### src/rtl/core_insn_fetch_buffer_if.sv
// ----------------------------------------------------------------------------
// core_insn_fetch_buffer_if
// Bundles the scheduler load bus and the pipeline fetch handshake of one
// core's instruction fetch buffer.
//   start, insn_load_counter, insn_data, init_r0_en, init_r0 : scheduler -> buffer
//   ready                                                    : buffer -> scheduler
//   fetch_valid, fetch_insn, fetch_pc, r0_load, r0_value     : buffer -> pipeline
//   fetch_accept, halt                                       : pipeline -> buffer
// Modports: master = scheduler/pipeline side, slave = fetch buffer side.
// ----------------------------------------------------------------------------
interface core_insn_fetch_buffer_if #(
   parameter int INSN_W = 16,
   parameter int CNT_W  = 3,
   parameter int REG_W  = 8,
   parameter int PC_W   = 6
);
   logic              start;
   logic [CNT_W-1:0]  insn_load_counter;
   logic [INSN_W-1:0] insn_data;
   logic              init_r0_en;
   logic [REG_W-1:0]  init_r0;
   logic              ready;
   logic              fetch_valid;
   logic [INSN_W-1:0] fetch_insn;
   logic [PC_W-1:0]   fetch_pc;
   logic              fetch_accept;
   logic              halt;
   logic              r0_load;
   logic [REG_W-1:0]  r0_value;

   modport master (
      output start, insn_load_counter, insn_data, init_r0_en, init_r0,
             fetch_accept, halt,
      input  ready, fetch_valid, fetch_insn, fetch_pc, r0_load, r0_value
   );

   modport slave (
      input  start, insn_load_counter, insn_data, init_r0_en, init_r0,
             fetch_accept, halt,
      output ready, fetch_valid, fetch_insn, fetch_pc, r0_load, r0_value
   );
endinterface

### src/rtl/core_insn_fetch_buffer.sv
// ----------------------------------------------------------------------------
// core_insn_fetch_buffer
// Per-core front end behind the task scheduler. While Start is high the
// streamed instruction parts are captured into a local buffer (and R0's
// initial value is latched); once Start drops, the buffered words are handed
// to the core pipeline over a valid/accept handshake, then the block idles.
// Ports:
//   clk          clock
//   reset        asynchronous, active-low reset
//   bus          core_insn_fetch_buffer_if.slave (scheduler + pipeline signals)
//   overflow     sticky: a part addressed beyond the buffer depth was offered
//   protocol_err sticky: Start seen while executing
//   exec_cycles  (only with macro IFB_CYCLE_CNT_EN) saturating count of
//                cycles spent in the last/current execution phase
// ----------------------------------------------------------------------------
module core_insn_fetch_buffer #(
   parameter int INSN_W = 16,
   parameter int PARTS  = 8,
   parameter int CNT_W  = 3,
   parameter int DEPTH  = 64,
   parameter int REG_W  = 8
) (
   input  logic                   clk,
   input  logic                   reset,
   core_insn_fetch_buffer_if.slave bus,
   output logic                   overflow,
   output logic                   protocol_err
`ifdef IFB_CYCLE_CNT_EN
   ,
   output logic [15:0]            exec_cycles
`endif
);
   localparam int PC_W   = $clog2(DEPTH);
   // Two spare bits so frame_base + part index can exceed DEPTH without wrapping.
   localparam int ADDR_W = PC_W + 2;

   typedef enum logic [1:0] {S_IDLE, S_LOAD, S_EXEC} state_t;

   state_t            state;
   logic [INSN_W-1:0] mem [DEPTH];
   logic [ADDR_W-1:0] frame_base;
   logic [ADDR_W-1:0] count;
   logic [ADDR_W-1:0] pc;
   logic [ADDR_W-1:0] pc_inc;
   logic [ADDR_W-1:0] wr_addr;
   logic              wr_en;
   logic              r0_en_r;
   logic              ready_q;
   logic              fetch_valid_q;
   logic              r0_load_q;
   logic [INSN_W-1:0] fetch_insn_q;
   logic [PC_W-1:0]   fetch_pc_q;
   logic [REG_W-1:0]  r0_value_q;

   // The first part of a task always lands in word 0; later parts are placed
   // relative to the current frame. Anything past the buffer end is dropped.
   assign wr_addr = (state == S_IDLE) ? '0
                                      : frame_base + ADDR_W'(bus.insn_load_counter);
   assign wr_en   = bus.start && (state != S_EXEC) && (wr_addr < ADDR_W'(DEPTH));
   assign pc_inc  = pc + ADDR_W'(1);

   // Buffer storage has no reset; stale contents beyond the word count are
   // never presented to the pipeline.
   always_ff @(posedge clk) begin
      if (wr_en) begin
         mem[wr_addr[PC_W-1:0]] <= bus.insn_data;
      end
   end

   // Main sequencer: IDLE waits for Start, LOAD tracks frame base and word
   // count, EXEC walks pc through the buffer with a registered read so the
   // presented word and its pc hold still until the pipeline accepts.
   always_ff @(posedge clk or negedge reset) begin
      if (!reset) begin
         state         <= S_IDLE;
         frame_base    <= '0;
         count         <= '0;
         pc            <= '0;
         r0_en_r       <= 1'b0;
         ready_q       <= 1'b1;
         fetch_valid_q <= 1'b0;
         fetch_insn_q  <= '0;
         fetch_pc_q    <= '0;
         r0_load_q     <= 1'b0;
         r0_value_q    <= '0;
         overflow      <= 1'b0;
         protocol_err  <= 1'b0;
      end else begin
         r0_load_q <= 1'b0;
         case (state)
            S_IDLE: begin
               if (bus.start) begin
                  state      <= S_LOAD;
                  frame_base <= '0;
                  count      <= ADDR_W'(1);
                  r0_en_r    <= bus.init_r0_en;
                  if (bus.init_r0_en) begin
                     r0_value_q <= bus.init_r0;
                  end
               end
            end
            S_LOAD: begin
               if (bus.start) begin
                  if (wr_addr >= ADDR_W'(DEPTH)) begin
                     overflow <= 1'b1;
                     count    <= ADDR_W'(DEPTH);
                  end else if ((wr_addr + ADDR_W'(1)) > count) begin
                     count <= wr_addr + ADDR_W'(1);
                  end
                  // Once the base reaches the end it stops, so later frames
                  // keep addressing past DEPTH and are all dropped.
                  if ((bus.insn_load_counter == CNT_W'(PARTS - 1)) &&
                      (frame_base < ADDR_W'(DEPTH))) begin
                     frame_base <= frame_base + ADDR_W'(PARTS);
                  end
               end else begin
                  state         <= S_EXEC;
                  ready_q       <= 1'b0;
                  pc            <= '0;
                  fetch_valid_q <= 1'b1;
                  fetch_insn_q  <= mem[0];
                  fetch_pc_q    <= '0;
                  r0_load_q     <= r0_en_r;
               end
            end
            S_EXEC: begin
               if (bus.start) begin
                  protocol_err <= 1'b1;
               end
               // Halt wins over a simultaneous accept.
               if (bus.halt) begin
                  state         <= S_IDLE;
                  ready_q       <= 1'b1;
                  fetch_valid_q <= 1'b0;
               end else if (bus.fetch_accept) begin
                  if (pc_inc < count) begin
                     pc           <= pc_inc;
                     fetch_insn_q <= mem[pc_inc[PC_W-1:0]];
                     fetch_pc_q   <= pc_inc[PC_W-1:0];
                  end else begin
                     state         <= S_IDLE;
                     ready_q       <= 1'b1;
                     fetch_valid_q <= 1'b0;
                  end
               end
            end
            default: begin
               state <= S_IDLE;
            end
         endcase
      end
   end

   assign bus.ready       = ready_q;
   assign bus.fetch_valid = fetch_valid_q;
   assign bus.fetch_insn  = fetch_insn_q;
   assign bus.fetch_pc    = fetch_pc_q;
   assign bus.r0_load     = r0_load_q;
   assign bus.r0_value    = r0_value_q;

`ifdef IFB_CYCLE_CNT_EN
   // Counts every cycle spent in EXEC; restarts on the LOAD->EXEC edge and
   // freezes outside EXEC so software can read the last task's length.
   always_ff @(posedge clk or negedge reset) begin
      if (!reset) begin
         exec_cycles <= '0;
      end else if ((state == S_LOAD) && !bus.start) begin
         exec_cycles <= '0;
      end else if ((state == S_EXEC) && (exec_cycles != 16'hFFFF)) begin
         exec_cycles <= exec_cycles + 16'd1;
      end
   end
`endif

endmodule

### src/flat_wrapper.sv
// flat-port wrapper written by rule: the top's interface ports become plain ports
module core_insn_fetch_buffer_flat 
#(
   parameter int INSN_W = 16,
   parameter int PARTS  = 8,
   parameter int CNT_W  = 3,
   parameter int DEPTH  = 64,
   parameter int REG_W  = 8
)
  (clk, reset, overflow, protocol_err, bus_start, bus_insn_load_counter, bus_insn_data, bus_init_r0_en, bus_init_r0, bus_fetch_accept, bus_halt, bus_ready, bus_fetch_valid, bus_fetch_insn, bus_fetch_pc, bus_r0_load, bus_r0_value);
  core_insn_fetch_buffer_if #(.INSN_W(INSN_W), .CNT_W(CNT_W), .REG_W(REG_W), .PC_W((6))) bus_i ();
  input  logic clk;
  input  logic reset;
  output logic overflow;
  output logic protocol_err;
  input wire logic [$bits(bus_i.start)-1:0] bus_start;
  input wire logic [$bits(bus_i.insn_load_counter)-1:0] bus_insn_load_counter;
  input wire logic [$bits(bus_i.insn_data)-1:0] bus_insn_data;
  input wire logic [$bits(bus_i.init_r0_en)-1:0] bus_init_r0_en;
  input wire logic [$bits(bus_i.init_r0)-1:0] bus_init_r0;
  input wire logic [$bits(bus_i.fetch_accept)-1:0] bus_fetch_accept;
  input wire logic [$bits(bus_i.halt)-1:0] bus_halt;
  output wire logic [$bits(bus_i.ready)-1:0] bus_ready;
  output wire logic [$bits(bus_i.fetch_valid)-1:0] bus_fetch_valid;
  output wire logic [$bits(bus_i.fetch_insn)-1:0] bus_fetch_insn;
  output wire logic [$bits(bus_i.fetch_pc)-1:0] bus_fetch_pc;
  output wire logic [$bits(bus_i.r0_load)-1:0] bus_r0_load;
  output wire logic [$bits(bus_i.r0_value)-1:0] bus_r0_value;
  assign bus_i.start = bus_start;
  assign bus_i.insn_load_counter = bus_insn_load_counter;
  assign bus_i.insn_data = bus_insn_data;
  assign bus_i.init_r0_en = bus_init_r0_en;
  assign bus_i.init_r0 = bus_init_r0;
  assign bus_i.fetch_accept = bus_fetch_accept;
  assign bus_i.halt = bus_halt;
  assign bus_ready = bus_i.ready;
  assign bus_fetch_valid = bus_i.fetch_valid;
  assign bus_fetch_insn = bus_i.fetch_insn;
  assign bus_fetch_pc = bus_i.fetch_pc;
  assign bus_r0_load = bus_i.r0_load;
  assign bus_r0_value = bus_i.r0_value;
  core_insn_fetch_buffer #(.INSN_W(INSN_W), .PARTS(PARTS), .CNT_W(CNT_W), .DEPTH(DEPTH), .REG_W(REG_W)) u_core (.clk(clk), .reset(reset), .bus(bus_i), .overflow(overflow), .protocol_err(protocol_err));
endmodule
### config.mk
export PLATFORM = asap7
export DESIGN_NAME = core_insn_fetch_buffer_flat
export DESIGN_NICKNAME = d
export VERILOG_FILES = /design/src/rtl/core_insn_fetch_buffer_if.sv /design/src/rtl/core_insn_fetch_buffer.sv /design/src/flat_wrapper.sv
export SDC_FILE = /design/constraint.sdc
export NUM_CORES = 1
export LEC_CHECK = 0
export ABC_AREA = 1
export BUFFER_PORTS_ARGS = -buffer_cell BUFx2_ASAP7_75t_R
export CAP_MARGIN = 20
export CORE_ASPECT_RATIO = 0.75
export CORE_MARGIN = 1
export CORE_UTILIZATION = 65
export CORNER = BC
export CTS_BUF_LIST = BUFx4_ASAP7_75t_R
export DETAILED_ROUTE_END_ITERATION = 10
export GPL_TIMING_DRIVEN = 0
export PLACE_DENSITY = 0.87
export SYNTH_ARGS = -nofsm -noshare
export SYNTH_HDL_FRONTEND = slang
export SYNTH_SLANG_ARGS = --single-unit
### constraint.sdc
# times in ps, capacitances in fF
create_clock -name clk -period 450 [get_ports clk]
set_input_delay 90 -clock clk [delete_from_list [all_inputs] [get_ports clk]]
set_output_delay 90 -clock clk [all_outputs]
set_load 1 [all_outputs]
# Word-level counts from Yosys, hierarchy flattened
# Memory sizes are Yosys's and may differ from the RTL's.
# Index checks and enable logic that the tools add are counted.
# classes
addsub	4
multipliers	0
div_mod_pow	0
order_cmp	5
eq_ne	14
n_shift	0
mux	45
bitwise_logic	0
n_reduce_logical	15
# ops
operator	n
$mux W8	12
$mux W16	4
$pmux W8 S2	3
$pmux W16 S2	1
$mux W6	4
$add A8 B1 Y8 const B	2
$lt A8 B7 Y1 const B	2
$reduce_and A4 Y1	4
$mux W1	12
$ne A2 B2 Y1 const B	6
$pmux W6 S2	1
$mux W2	5
$add A8 B3 Y8	1
$add A8 B4 Y8 const B	1
$ge A8 B7 Y1 const B	1
$gt A8 B8 Y1	1
$lt A8 B8 Y1	1
$ne A3 B3 Y1 const B	2
$pmux W2 S3	1
$reduce_and A3 Y1	2
$reduce_and A5 Y1	1
$ne A2 B1 Y1 const B	2
$pmux W1 S2	2
$reduce_and A2 Y1	2
7 further kinds	10
# totals
register_bits	62
latch_bits	0
ramBits	1024
romBits	0
memories	1
# mem_list
memory	words	word_bits	read_ports	rd_clocked_by_memory_dff	write_ports	line_no	source
u_core.mem	64	16	2	0	1	core_insn_fetch_buffer.sv:40	logic [INSN_W-1:0] mem [DEPTH];

# Longest topological paths before layout
# Gate-level depths: netlist (run 1).
# depth
ltp_word	8
ltp_mapped	16
depth_no_buf	13

# Worst setup path before layout (run 1)
# Ideal clock, no wire load.
# synth_path
path_type	input-to-reg
startpoint	in bus_insn_load_counter[1]
endpoint	reg u_core.count[0]
setup_time_ps	15.1
t_arrival_ps	322.0
slack_ps	113.0
path_stages	14
cell_sequence	BUFx2 -> INVx1 -> AOI21x1 -> NAND2x1 -> NOR2x1 -> INVx1 -> NAND2x1 -> NAND2x1 -> NOR2x1 -> INVx1 -> OAI21x1 -> AOI21x1 -> NAND2x1 -> NAND2x1
# synth_between
elab_chain_cells	6
word_cells_on_any_way	10
cone_classes	add/sub: 2; order compare: 2; eq/ne: 1; mux: 4; reduce/logical: 1
# synth_rtl
item	line_no	source
start, declared	flat_wrapper.sv:17	input wire logic [$bits(bus_i.insn_load_counter)-1:0] bus_insn_load_counter;
$add A8 B3 Y8 *	core_insn_fetch_buffer.sv:58	: frame_base + ADDR_W'(bus.insn_load_counter);
$mux W8 *	core_insn_fetch_buffer.sv:57	assign wr_addr = (state == S_IDLE) ? '0
$add A8 B1 Y8 / $ge A8 B7 Y1 (equally long branches)	core_insn_fetch_buffer.sv:107, core_insn_fetch_buffer.sv:104	
$gt A8 B8 Y1 / $mux W8 (equally long branches)	core_insn_fetch_buffer.sv:107, core_insn_fetch_buffer.sv:104	
$ne A3 B1 Y1 (no source line) / $mux W8 (equally long branches)	n/a	
$reduce_and A4 Y1 (no source line) / $pmux W8 S2 (equally long branches)	n/a	
end signal, assigned	core_insn_fetch_buffer.sv:106	count <= ADDR_W'(DEPTH);
end signal, assigned	core_insn_fetch_buffer.sv:108	count <= wr_addr + ADDR_W'(1);
end, declared	core_insn_fetch_buffer.sv:42	logic [ADDR_W-1:0] count;
# Mark *: on every way between the ends. The rest lies on a longest branch, timed or not. The select of a mux whose other input is x is not followed.
# A chain may end at the register's enable or synchronous reset.

# Worst setup path in the final report (run 1)
# layout_path
startpoint	reg u_core.fetch_pc_q[0], in the netlist u_core.bus.fetch_pc[0]
endpoint	out bus_fetch_pc[0]
# layout_lines
item	line_no	source
start, declared	core_insn_fetch_buffer.sv:52	logic [PC_W-1:0] fetch_pc_q;
start signal, assigned	core_insn_fetch_buffer.sv:139	fetch_pc_q <= pc_inc[PC_W-1:0];
end, declared	flat_wrapper.sv:26	output wire logic [$bits(bus_i.fetch_pc)-1:0] bus_fetch_pc;
# No word-level cell between the ends.

==> flow_metrics.py, run 1 <==
metrics = {
    "route": {
        "drc": 0,
        "first_iter_violations": 1768,
        "dr.pass1.iters": 8,
        "avgViaCountPerCell": 9.68,
        "routed_wl_um": 28500,
        "vias": 61900,
        "wl_per_cell_um": 4.46,
        "ant_nets": 0,
    },
    "timing": {
        "final.min_clock_period_ps": 446,
        "fin_ws_ps": 4.20,
        "rsz0062_at_grt": "false",
        "hold_viol": 0,
        "timing.fmax_ghz": 2.24,
        "fin_setup_tns_ps": 0,
        "finalSetupViolations": 0,
        "worst-slew-pin-transition_ps": 199,
        "slew_viol_final": 0,
        "max_slew_margin_pct": 37.7,
        "fin_skew_ps": 7.78,
        "whs_ps": 7.83,
        "period_share_pct": 99.1,
    },
    "cells_and_area": {
        "final_common_cell": "NOR2x1",
        "area_growth_pct": 5.70,
        "final_cell_mix": "1046 x NOR2x1, 1024 x DFFHQNx1, 894 x AO21x1",
        "final_util_pct": 69.3,
        "nets": 6036,
        "num_antenna_cells": 0,
        "layout-drive-gt1-share_pct": 21.2,
    },
    "floorplanning": {
        "start_util_pct": 65.6,
        "dieWidth_um": 41.2,
        "rows": 108,
        "io_pins": 68,
        "core_sq_um": 1140,
        "chipHeight_um": 31.4,
        "die-area_sq_um": 1290,
    },
    "setup_path": {
        "r2r_end": "u_core.bus.fetch_insn[13]",
        "cp_max_fo": 10,
        "reg2regPathDepth": 14,
        "r2r_slack_ps": 21,
        "r2r_start": "u_core.bus.fetch_pc[0]",
        "crit_end": "bus_fetch_pc[0]",
        "crit_arrival_ps": 356,
        "cp-end-kind": "primary output",
        "start_kind": "flop",
        "crit_start": "u_core.bus.fetch_pc[0]",
        "critPathKind": "flop to primary output",
        "worstPathRequired_ps": 360,
    },
    "clocking": {
        "clkLatencyLatePin_ps": 101,
        "cts_setup_buffers": 0,
        "cts_resized": 1,
        "cts_max_level": 4,
        "clk_pin_slew_ps": 15,
        "cts_inserted_buffers": 171,
        "clk_path_buf_depth": 3,
        "cts_root_buf": "BUFx4",
        "postCtsHoldBufs": 0,
        "cts_tree": "done",
        "cts.sinks": 1076,
    },
    "yosys": {
        "synth_comb_area_leader": "compound AO/OA/AOI/OAI gates",
        "syn_area_sq_um": 748,
        "ys_async_sr_fraction_pct": 4.83,
        "synth-compound-area-share_pct": 30.3,
        "synth_cell_types": 36,
        "synth.avg_cell_area_sq_um": 0.131,
        "synth_xor_area_share_pct": 0.129,
        "netlist_instances": 5724,
        "seq_area_frac_synth_pct": 42.6,
        "ys.flop_type": "DFFHQNx1",
        "synth_seq_cells": 1076,
        "yosys.area_share.simple_pct": 19.9,
        "synthAdderAreaFrac_pct": 0,
        "yosys_warnings": 1,
    },
    "placed_design": {
        "io_buffers": 55,
        "hpwlAfterDp_um": 20000,
        "pre_cts_ws_ps": 53.5,
        "place_congestion": 0.773,
    },
    "global_route": {
        "grt_pass1_vias": 50100,
        "grt_pass1_wl_um": 37300,
        "grt_max_degree": 53,
        "grt_use_total_pct": 25.5,
        "grt.overflow.total": 0,
    },
    "min_path": {
        "hold_class": "input port to flop",
        "whs_path_depth": 3,
    },
    "pwr": {
        "power_w": 0.0169,
        "p_per_area_nw_per_um2": 21400,
        "switching_power_w": 0.00725,
        "leakage_nw": 476,
        "seq_power_share_pct": 35.2,
        "netSwitchingFraction_pct": 42.8,
        "clock_power_share_pct": 16.4,
        "p_int_w": 0.00968,
        "ir_drop_v": 0.0124,
        "combPwrFrac_pct": 48.5,
    },
    "run_status": {
        "status": "complete, no violations",
    },
    "run": {
        "drv_cap": 0,
    },
}
[final cells by class]
type,instances,area [sq um]
plain buffers,514,37.8
clock buffers,261,26.6
clock inverters,32,1.85
fillers,5672,350
inverters,350,15.4
multi-input cells,3783,376
flip-flops and latches,1076,318
well taps,271,7.90
tie cells,52,2.27
repair buffers,55,4.01
[routing by layer]
layer / wire length [um] / up-vias / global-route usage (%)
M1: - / 19600 / -
M2: 7070 / 31300 / 50.9
M3: 10800 / 8632 / 40.7
M4: 8010 / 1879 / 24.6
M5: 1940 / 426 / 10.4
M6: 626 / 26 / 2.60
M7: 56 / - / 0.312
[how the worst min path moves through the flow]
stage | start | end | slack [ps]
after floorplan | u_core.bus.fetch_valid | u_core.bus.fetch_valid | 37
final | bus_halt | u_core.bus.ready | 8
after global routing | bus_start | u_core.protocol_err | 4
after CTS | bus_halt | u_core.bus.ready | 5
after global placement | u_core.bus.fetch_valid | u_core.bus.fetch_valid | 38
after detailed placement | u_core.bus.fetch_valid | u_core.bus.fetch_valid | 39
[registers in the layout, summed over array words and instances, names as in the netlist]
name                    flops
u_core.bus.r0_value         8
u_core.count                7
u_core.bus.ready            1
u_core.bus.fetch_valid      1
u_core.state                2
u_core.protocol_err         1
u_core.pc                   3
u_core.r0_en_r              1
u_core.bus.fetch_pc         5
u_core.mem               1024
u_core.frame_base           5
u_core.bus.fetch_insn      16
u_core.bus.r0_load          1
u_core.overflow             1
[worst max-delay path, cell delays in order (launching register included)]
cell	delay, ps
DFFASRHQNx1	39
BUFx3	22
INVx1	31
BUFx2	30
BUFx2	33
BUFx3	42
BUFx2	24
BUFx2	13
[metrics by stage]
| step | cells | area [sq um] |
|---|---|---|
| 3_3_place_gp | 6101 | 762 |
| 2_1_floorplan | 5775 | 750 |
| 5_1_grt | 6394 | 790 |
| 4_1_cts | 6394 | 790 |
| 3_5_place_dp | 6101 | 762 |
| 6_report | 6394 | 790 |
[cell families after synthesis]
logic type | Yosys count
xor gates and xnor gates | 6
AOI/OAI and AO/OA | 2094
buffers and inverters | 864
and+or+nand+nor | 1683
other | 1
DFF | 1076
[power groups by stage]
stage	Combinational (W)	Clock (W)	Sequential, W
2_1_floorplan	0.00603	0	0.00599
3_3_place_gp	0.00772	0	0.00605
3_5_place_dp	0.00777	0	0.00606
4_1_cts	0.00780	0.00269	0.00594
5_1_grt	0.00813	0.00282	0.00598
6_report	0.00820	0.00277	0.00595
[cells in the mapped netlist (4+ instances only)]
master,number,area [sq um]
NOR2x1,1046,91.5
DFFHQNx1,1024,299
AO21x1,894,78.2
BUFx2,500,36.5
NAND2x1,425,37.2
INVx1,346,15.1
OA21x2,275,28.1
OAI21x1,264,30.8
AOI21x1,222,25.9
AOI22x1,160,23.3
OAI22x1,115,16.8
AND3x1,101,8.84
AO22x1,74,9.71
OA22x2,66,9.62
DFFASRHQNx1,52,19.7
AND2x2,46,4.02
OR2x2,31,2.71
AOI211x1,14,2.45
NAND3x1,10,1.60
BUFx3,9,0.787
NOR3x1,9,1.44
AND4x1,8,0.816
XOR2x2,5,0.802
BUFx4,4,0.408
OA211x2,4,0.467
(Power assumes the default switching activity.)
==> run 2: changes to the inputs <==
--- a/config.mk
+++ b/config.mk
@@ -9,3 +9,2 @@
 export BUFFER_PORTS_ARGS = -buffer_cell BUFx2_ASAP7_75t_R
-export CAP_MARGIN = 20
 export CORE_ASPECT_RATIO = 0.75
==> constraint.sdc (replaced) <==
# times in ps, capacitances in fF
create_clock -name clk -period 450 [get_ports clk]
set_input_delay 22.5 -clock clk [delete_from_list [all_inputs] [get_ports clk]]
set_output_delay 22.5 -clock clk [all_outputs]
set_load 1 [all_outputs]
==> flow_metrics.py, run 2 (synthesized netlist as in run 1, its figures left out) <==
metrics = {
    "floorplanning": {
        "dieWidth_um": 41.2,
        "io_pins": 68,
        "rows": 108,
        "start_util_pct": 65.6,
        "core_sq_um": 1140,
        "chipHeight_um": 31.4,
        "die-area_sq_um": 1290,
    },
    "cells_and_area": {
        "area_growth_pct": 7.14,
        "num_antenna_cells": 0,
        "final_common_cell": "NOR2x1",
        "layout-drive-gt1-share_pct": 23.0,
        "final_cell_mix": "1046 x NOR2x1, 1024 x DFFHQNx1, 894 x AO21x1",
        "nets": 6183,
        "fill_cells": 5560,
        "final_cells": 6541,
        "largest_reg_flops": 1024,
    },
    "pwr": {
        "ir_drop_v": 0.0124,
        "leakage_nw": 483,
        "p_per_area_nw_per_um2": 21200,
        "power_w": 0.0170,
    },
    "timing": {
        "max_slew_margin_pct": 36.2,
        "period_share_pct": 95.1,
        "slew_viol_final": 0,
        "finalSetupViolations": 0,
        "timing.fmax_ghz": 2.34,
        "fin_setup_tns_ps": 0,
        "whs_ps": 6.73,
        "worst-slew-pin-transition_ps": 204,
        "fin_skew_ps": 7.45,
        "hold_viol": 0,
        "final.min_clock_period_ps": 428,
        "rsz0062_at_grt": "false",
    },
    "setup_path": {
        "worstPathRequired_ps": 533,
        "crit_arrival_ps": 511,
        "crit_start": "u_core.bus.fetch_pc[0]",
        "reg2regPathDepth": 14,
        "critPathKind": "flop to flop",
        "start_kind": "flop",
        "r2r_slack_ps": 22,
        "cp_max_fo": 10,
        "cp-end-kind": "flop",
        "r2r_start": "u_core.bus.fetch_pc[0]",
        "r2r_end": "u_core.bus.fetch_insn[1]",
    },
    "global_route": {
        "grt_use_total_pct": 25.9,
        "grt.overflow.total": 0,
        "grt_pass1_wl_um": 38000,
        "grt_max_degree": 53,
        "grt_pass1_vias": 51200,
    },
    "route": {
        "routed_wl_um": 29000,
        "wl_m2_um": 7080,
        "wl_per_cell_um": 4.44,
        "ant_nets": 0,
        "routed-wl-m4_um": 8130,
        "dr_wl_m3_um": 11100,
        "dr.pass1.iters": 7,
        "first_iter_violations": 1931,
        "drc": 0,
        "vias": 63000,
        "avgViaCountPerCell": 9.64,
    },
    "clocking": {
        "cts_inserted_buffers": 171,
        "cts_max_level": 4,
        "clk_path_buf_depth": 3,
        "postCtsHoldBufs": 147,
        "clkLatencyLatePin_ps": 99,
        "clk_pin_slew_ps": 15,
        "cts.sinks": 1076,
        "cts_setup_buffers": 0,
        "cts_root_buf": "BUFx4",
        "cts_resized": 0,
        "cts_tree": "done",
    },
    "placed_design": {
        "place_congestion": 0.773,
        "hpwlAfterDp_um": 20000,
        "place_inst": 6101,
        "io_buffers": 55,
    },
    "min_path": {
        "hold_class": "input port to flop",
        "whs_endpoint": "u_core.mem[45][11]",
        "whs_path_depth": 5,
        "min_from": "bus_insn_data[11]",
    },
    "run_status": {
        "status": "complete, no violations",
    },
    "run": {
        "drv_cap": 0,
    },
}
[run 2: report_power, final]
group | switching (W) | internal [W]
logic | 0.00521 | 0.00306
clock network | 0.00140 | 0.00138
registers | 0.000690 | 0.00526
[run 2: through the flow]
| step | utilization (%) | setup WS [ps] | instance area, sq um |
|---|---|---|---|
| after floorplan | - | 151 | 750 |
| after global placement | 66.8 | 55.7 | 762 |
| after detailed placement | 66.8 | 53.5 | 762 |
| after CTS | 70.3 | 46.8 | 801 |
| after global routing | 70.3 | 31.9 | 801 |
| final | 70.3 | 21.8 | 801 |
[run 2: critical path, cell delays in order (launching register included)]
cell	delay (ps)
DFFASRHQNx1	39
BUFx3	22
INVx1	30
NAND2x1	28
NAND2x1	64
NAND2x1	22
BUFx2	34
BUFx2	41
AOI21x1	24
OAI21x1	10
AOI21x1	13
NOR2x1	11
AOI22x1	20
NAND2x1	18
OAI21x1	13
[run 2: area by class of cell]
| type | instances | area [sq um] | area share, % |
|---|---|---|---|
| multi-input cells | 3783 | 376 | 47.0 |
| flip-flops and latches | 1076 | 318 | 39.7 |
| plain buffers | 514 | 37.8 | 4.71 |
| clock buffers | 261 | 26.6 | 3.33 |
| inverters | 350 | 15.4 | 1.92 |
| repair buffers | 202 | 14.7 | 1.84 |
| well taps | 271 | 7.90 | 0.987 |
| tie cells | 52 | 2.27 | 0.284 |
| clock inverters | 32 | 1.85 | 0.231 |
[run 2: metal layers]
metal / vias up / part of all wire [%] / global-route usage [%]
M1: 19900 / - / -
M2: 31900 / 24 / 51.2
M3: 8871 / 38 / 41.8
M4: 1902 / 28 / 25.0
M5: 472 / 6.8 / 10.5
M6: 32 / 2.5 / 2.92
M7: - / 0.21 / 0.355
[run 2: how the worst max path moves through the flow]
stage / slack (ps) / end / cells past startpoint
floorplan: 151 / u_core.bus.fetch_insn[10] / 15
global placement: 56 / u_core.bus.fetch_insn[13] / 14
detailed placement: 54 / u_core.bus.fetch_insn[13] / 14
CTS: 47 / u_core.bus.fetch_insn[13] / 14
global route: 32 / u_core.bus.fetch_insn[13] / 14
finish: 22 / u_core.bus.fetch_insn[1] / 14
==> run 3: changes to the inputs <==
CTS_CLUSTER_SIZE = 16   (was not set)
GPL_TIMING_DRIVEN = not set   (was 0)
==> flow_metrics.py, run 3 (synthesized netlist as in run 1, its figures left out) <==
metrics = {
    "route": {
        "dr.pass1.iters": 5,
        "avgViaCountPerCell": 8.77,
        "wl_per_cell_um": 3.18,
        "drc": 0,
        "ant_nets": 0,
        "routed_wl_um": 19500,
        "vias": 53800,
        "first_iter_violations": 1357,
    },
    "floorplanning": {
        "die-area_sq_um": 1290,
        "chipHeight_um": 31.4,
        "start_util_pct": 65.6,
        "rows": 108,
        "dieWidth_um": 41.2,
        "io_pins": 68,
        "core_sq_um": 1140,
    },
    "timing": {
        "fin_setup_tns_ps": 0,
        "fin_ws_ps": 28.2,
        "whs_ps": 5.41,
        "rsz0062_at_grt": "false",
        "slew_viol_final": 78,
        "max_slew_margin_pct": -26.8,
        "period_share_pct": 93.7,
        "fin_skew_ps": 10.5,
        "hold_viol": 0,
        "finalSetupViolations": 0,
        "final.min_clock_period_ps": 422,
        "worst-slew-pin-transition_ps": 406,
        "timing.fmax_ghz": 2.37,
    },
    "setup_path": {
        "cp-end-kind": "flop",
        "cp_max_fo": 54,
        "reg2regPathDepth": 11,
        "critPathKind": "flop to flop",
        "crit_arrival_ps": 506,
        "start_kind": "flop",
        "worstPathRequired_ps": 534,
    },
    "global_route": {
        "grt.overflow.total": 0,
        "grt_pass1_vias": 45900,
        "grt_max_degree": 110,
        "grt_use_total_pct": 17.6,
        "grt_pass1_wl_um": 28100,
    },
    "cells_and_area": {
        "largest_reg_flops": 1024,
        "nets": 5789,
        "final_common_cell": "NOR2x1",
        "fill_cells": 5355,
        "num_antenna_cells": 0,
        "layout-drive-gt1-share_pct": 18.0,
        "area_growth_pct": 3.94,
        "final_cell_mix": "1045 x NOR2x1, 1024 x DFFHQNx1, 894 x AO21x1",
        "design_area_sq_um": 777,
    },
    "clocking": {
        "cts_root_buf": "BUFx4",
        "clk_path_buf_depth": 3,
        "clk_pin_slew_ps": 15,
        "cts_inserted_buffers": 170,
        "cts_resized": 0,
        "clkLatencyLatePin_ps": 100,
        "cts_tree": "done",
        "postCtsHoldBufs": 135,
        "cts.sinks": 1076,
        "cts_max_level": 4,
        "cts_setup_buffers": 0,
    },
    "placed_design": {
        "io_buffers": 67,
        "place_congestion": 0.657,
        "pre_cts_ws_ps": 63.0,
        "placed_area_sq_um": 738,
        "hpwlAfterDp_um": 12300,
    },
    "min_path": {
        "whs_path_depth": 4,
        "hold_class": "input port to flop",
    },
    "run": {
        "drv_cap": 0,
    },
    "run_status": {
        "violations": "max-slew violations",
        "status": "complete, but fails checks",
    },
    "pwr": {
        "leakage_nw": 468,
        "p_per_area_nw_per_um2": 20800,
        "ir_drop_v": 0.0111,
    },
}
-- run 3: cell types whose count changed in the layout (fill, tap and decap cells not counted), sizes merged --
cell,previous run,this run
BUF,977,580
CKINVDC,0,2
INV,382,378
-- run 3: power breakdown --
part	switching [W]	leakage, nW	internal, W
clock	0.00135	21.1	0.00138
combinational	0.00432	302	0.00316
sequential	0.000689	144	0.00526
total	0.00636	468	0.00980
-- run 3: per-layer routing --
layer / global-route usage, % / wire length (um) / up-vias
M7: 0 / 0 / -
M6: 0 / 32 / 2
M5: 4.00 / 656 / 30
M4: 8.00 / 3910 / 681
M3: 33.7 / 8950 / 5312
M2: 41.0 / 5990 / 28700
M1: - / - / 19100
-- run 3: final cells by class --
type                    instances  area [sq um]  share of cell area, %
clock buffers                 257          26.2                   3.38
inverters                     350          15.5                   1.99
repair buffers                323          27.8                   3.58
well taps                     271          7.90                   1.02
clock inverters                30          2.67                  0.343
multi-input cells            3783           376                   48.4
flip-flops and latches       1076           318                   41.0
tie cells                      52          2.27                  0.293
-- run 3: worst paths after layout --
kind	start	to	slack, ps
setup / recovery	u_core.bus.fetch_pc[0]	u_core.bus.fetch_insn[0]	28
hold / removal	bus_insn_data[11]	u_core.mem[58][11]	5
setup reg to reg	u_core.bus.fetch_pc[0]	u_core.bus.fetch_insn[0]	28
hold reg to reg	u_core.bus.fetch_valid	u_core.bus.fetch_valid	41
max in group asynchronous	reset	u_core.bus.ready	360
min in group asynchronous	reset	u_core.count[2]	12
-- run 3: through the flow --
| step | instances | utilization, % | power [W] |
|---|---|---|---|
| 6_report | 6142 | 68.2 | 0.0162 |
| 5_1_grt | 6142 | 68.2 | 0.0164 |
| 4_1_cts | 6138 | 68.1 | 0.0159 |
| 3_5_place_dp | 5716 | 64.7 | 0.0132 |
| 3_3_place_gp | 5716 | 64.7 | 0.0132 |
| 2_1_floorplan | 5775 | - | 0.0120 |
-- run 3: worst max-delay path: stages (launching register included) --
cell         delay (ps)
DFFASRHQNx1          68
NOR2x2               38
NAND2x2              45
INVx3                41
NOR2x2               26
BUFx6f               29
AND4x1               41
NOR2x1               10
OAI21x1              16
AOI21x1              13
OAI21x1              14
OAI21x1               8
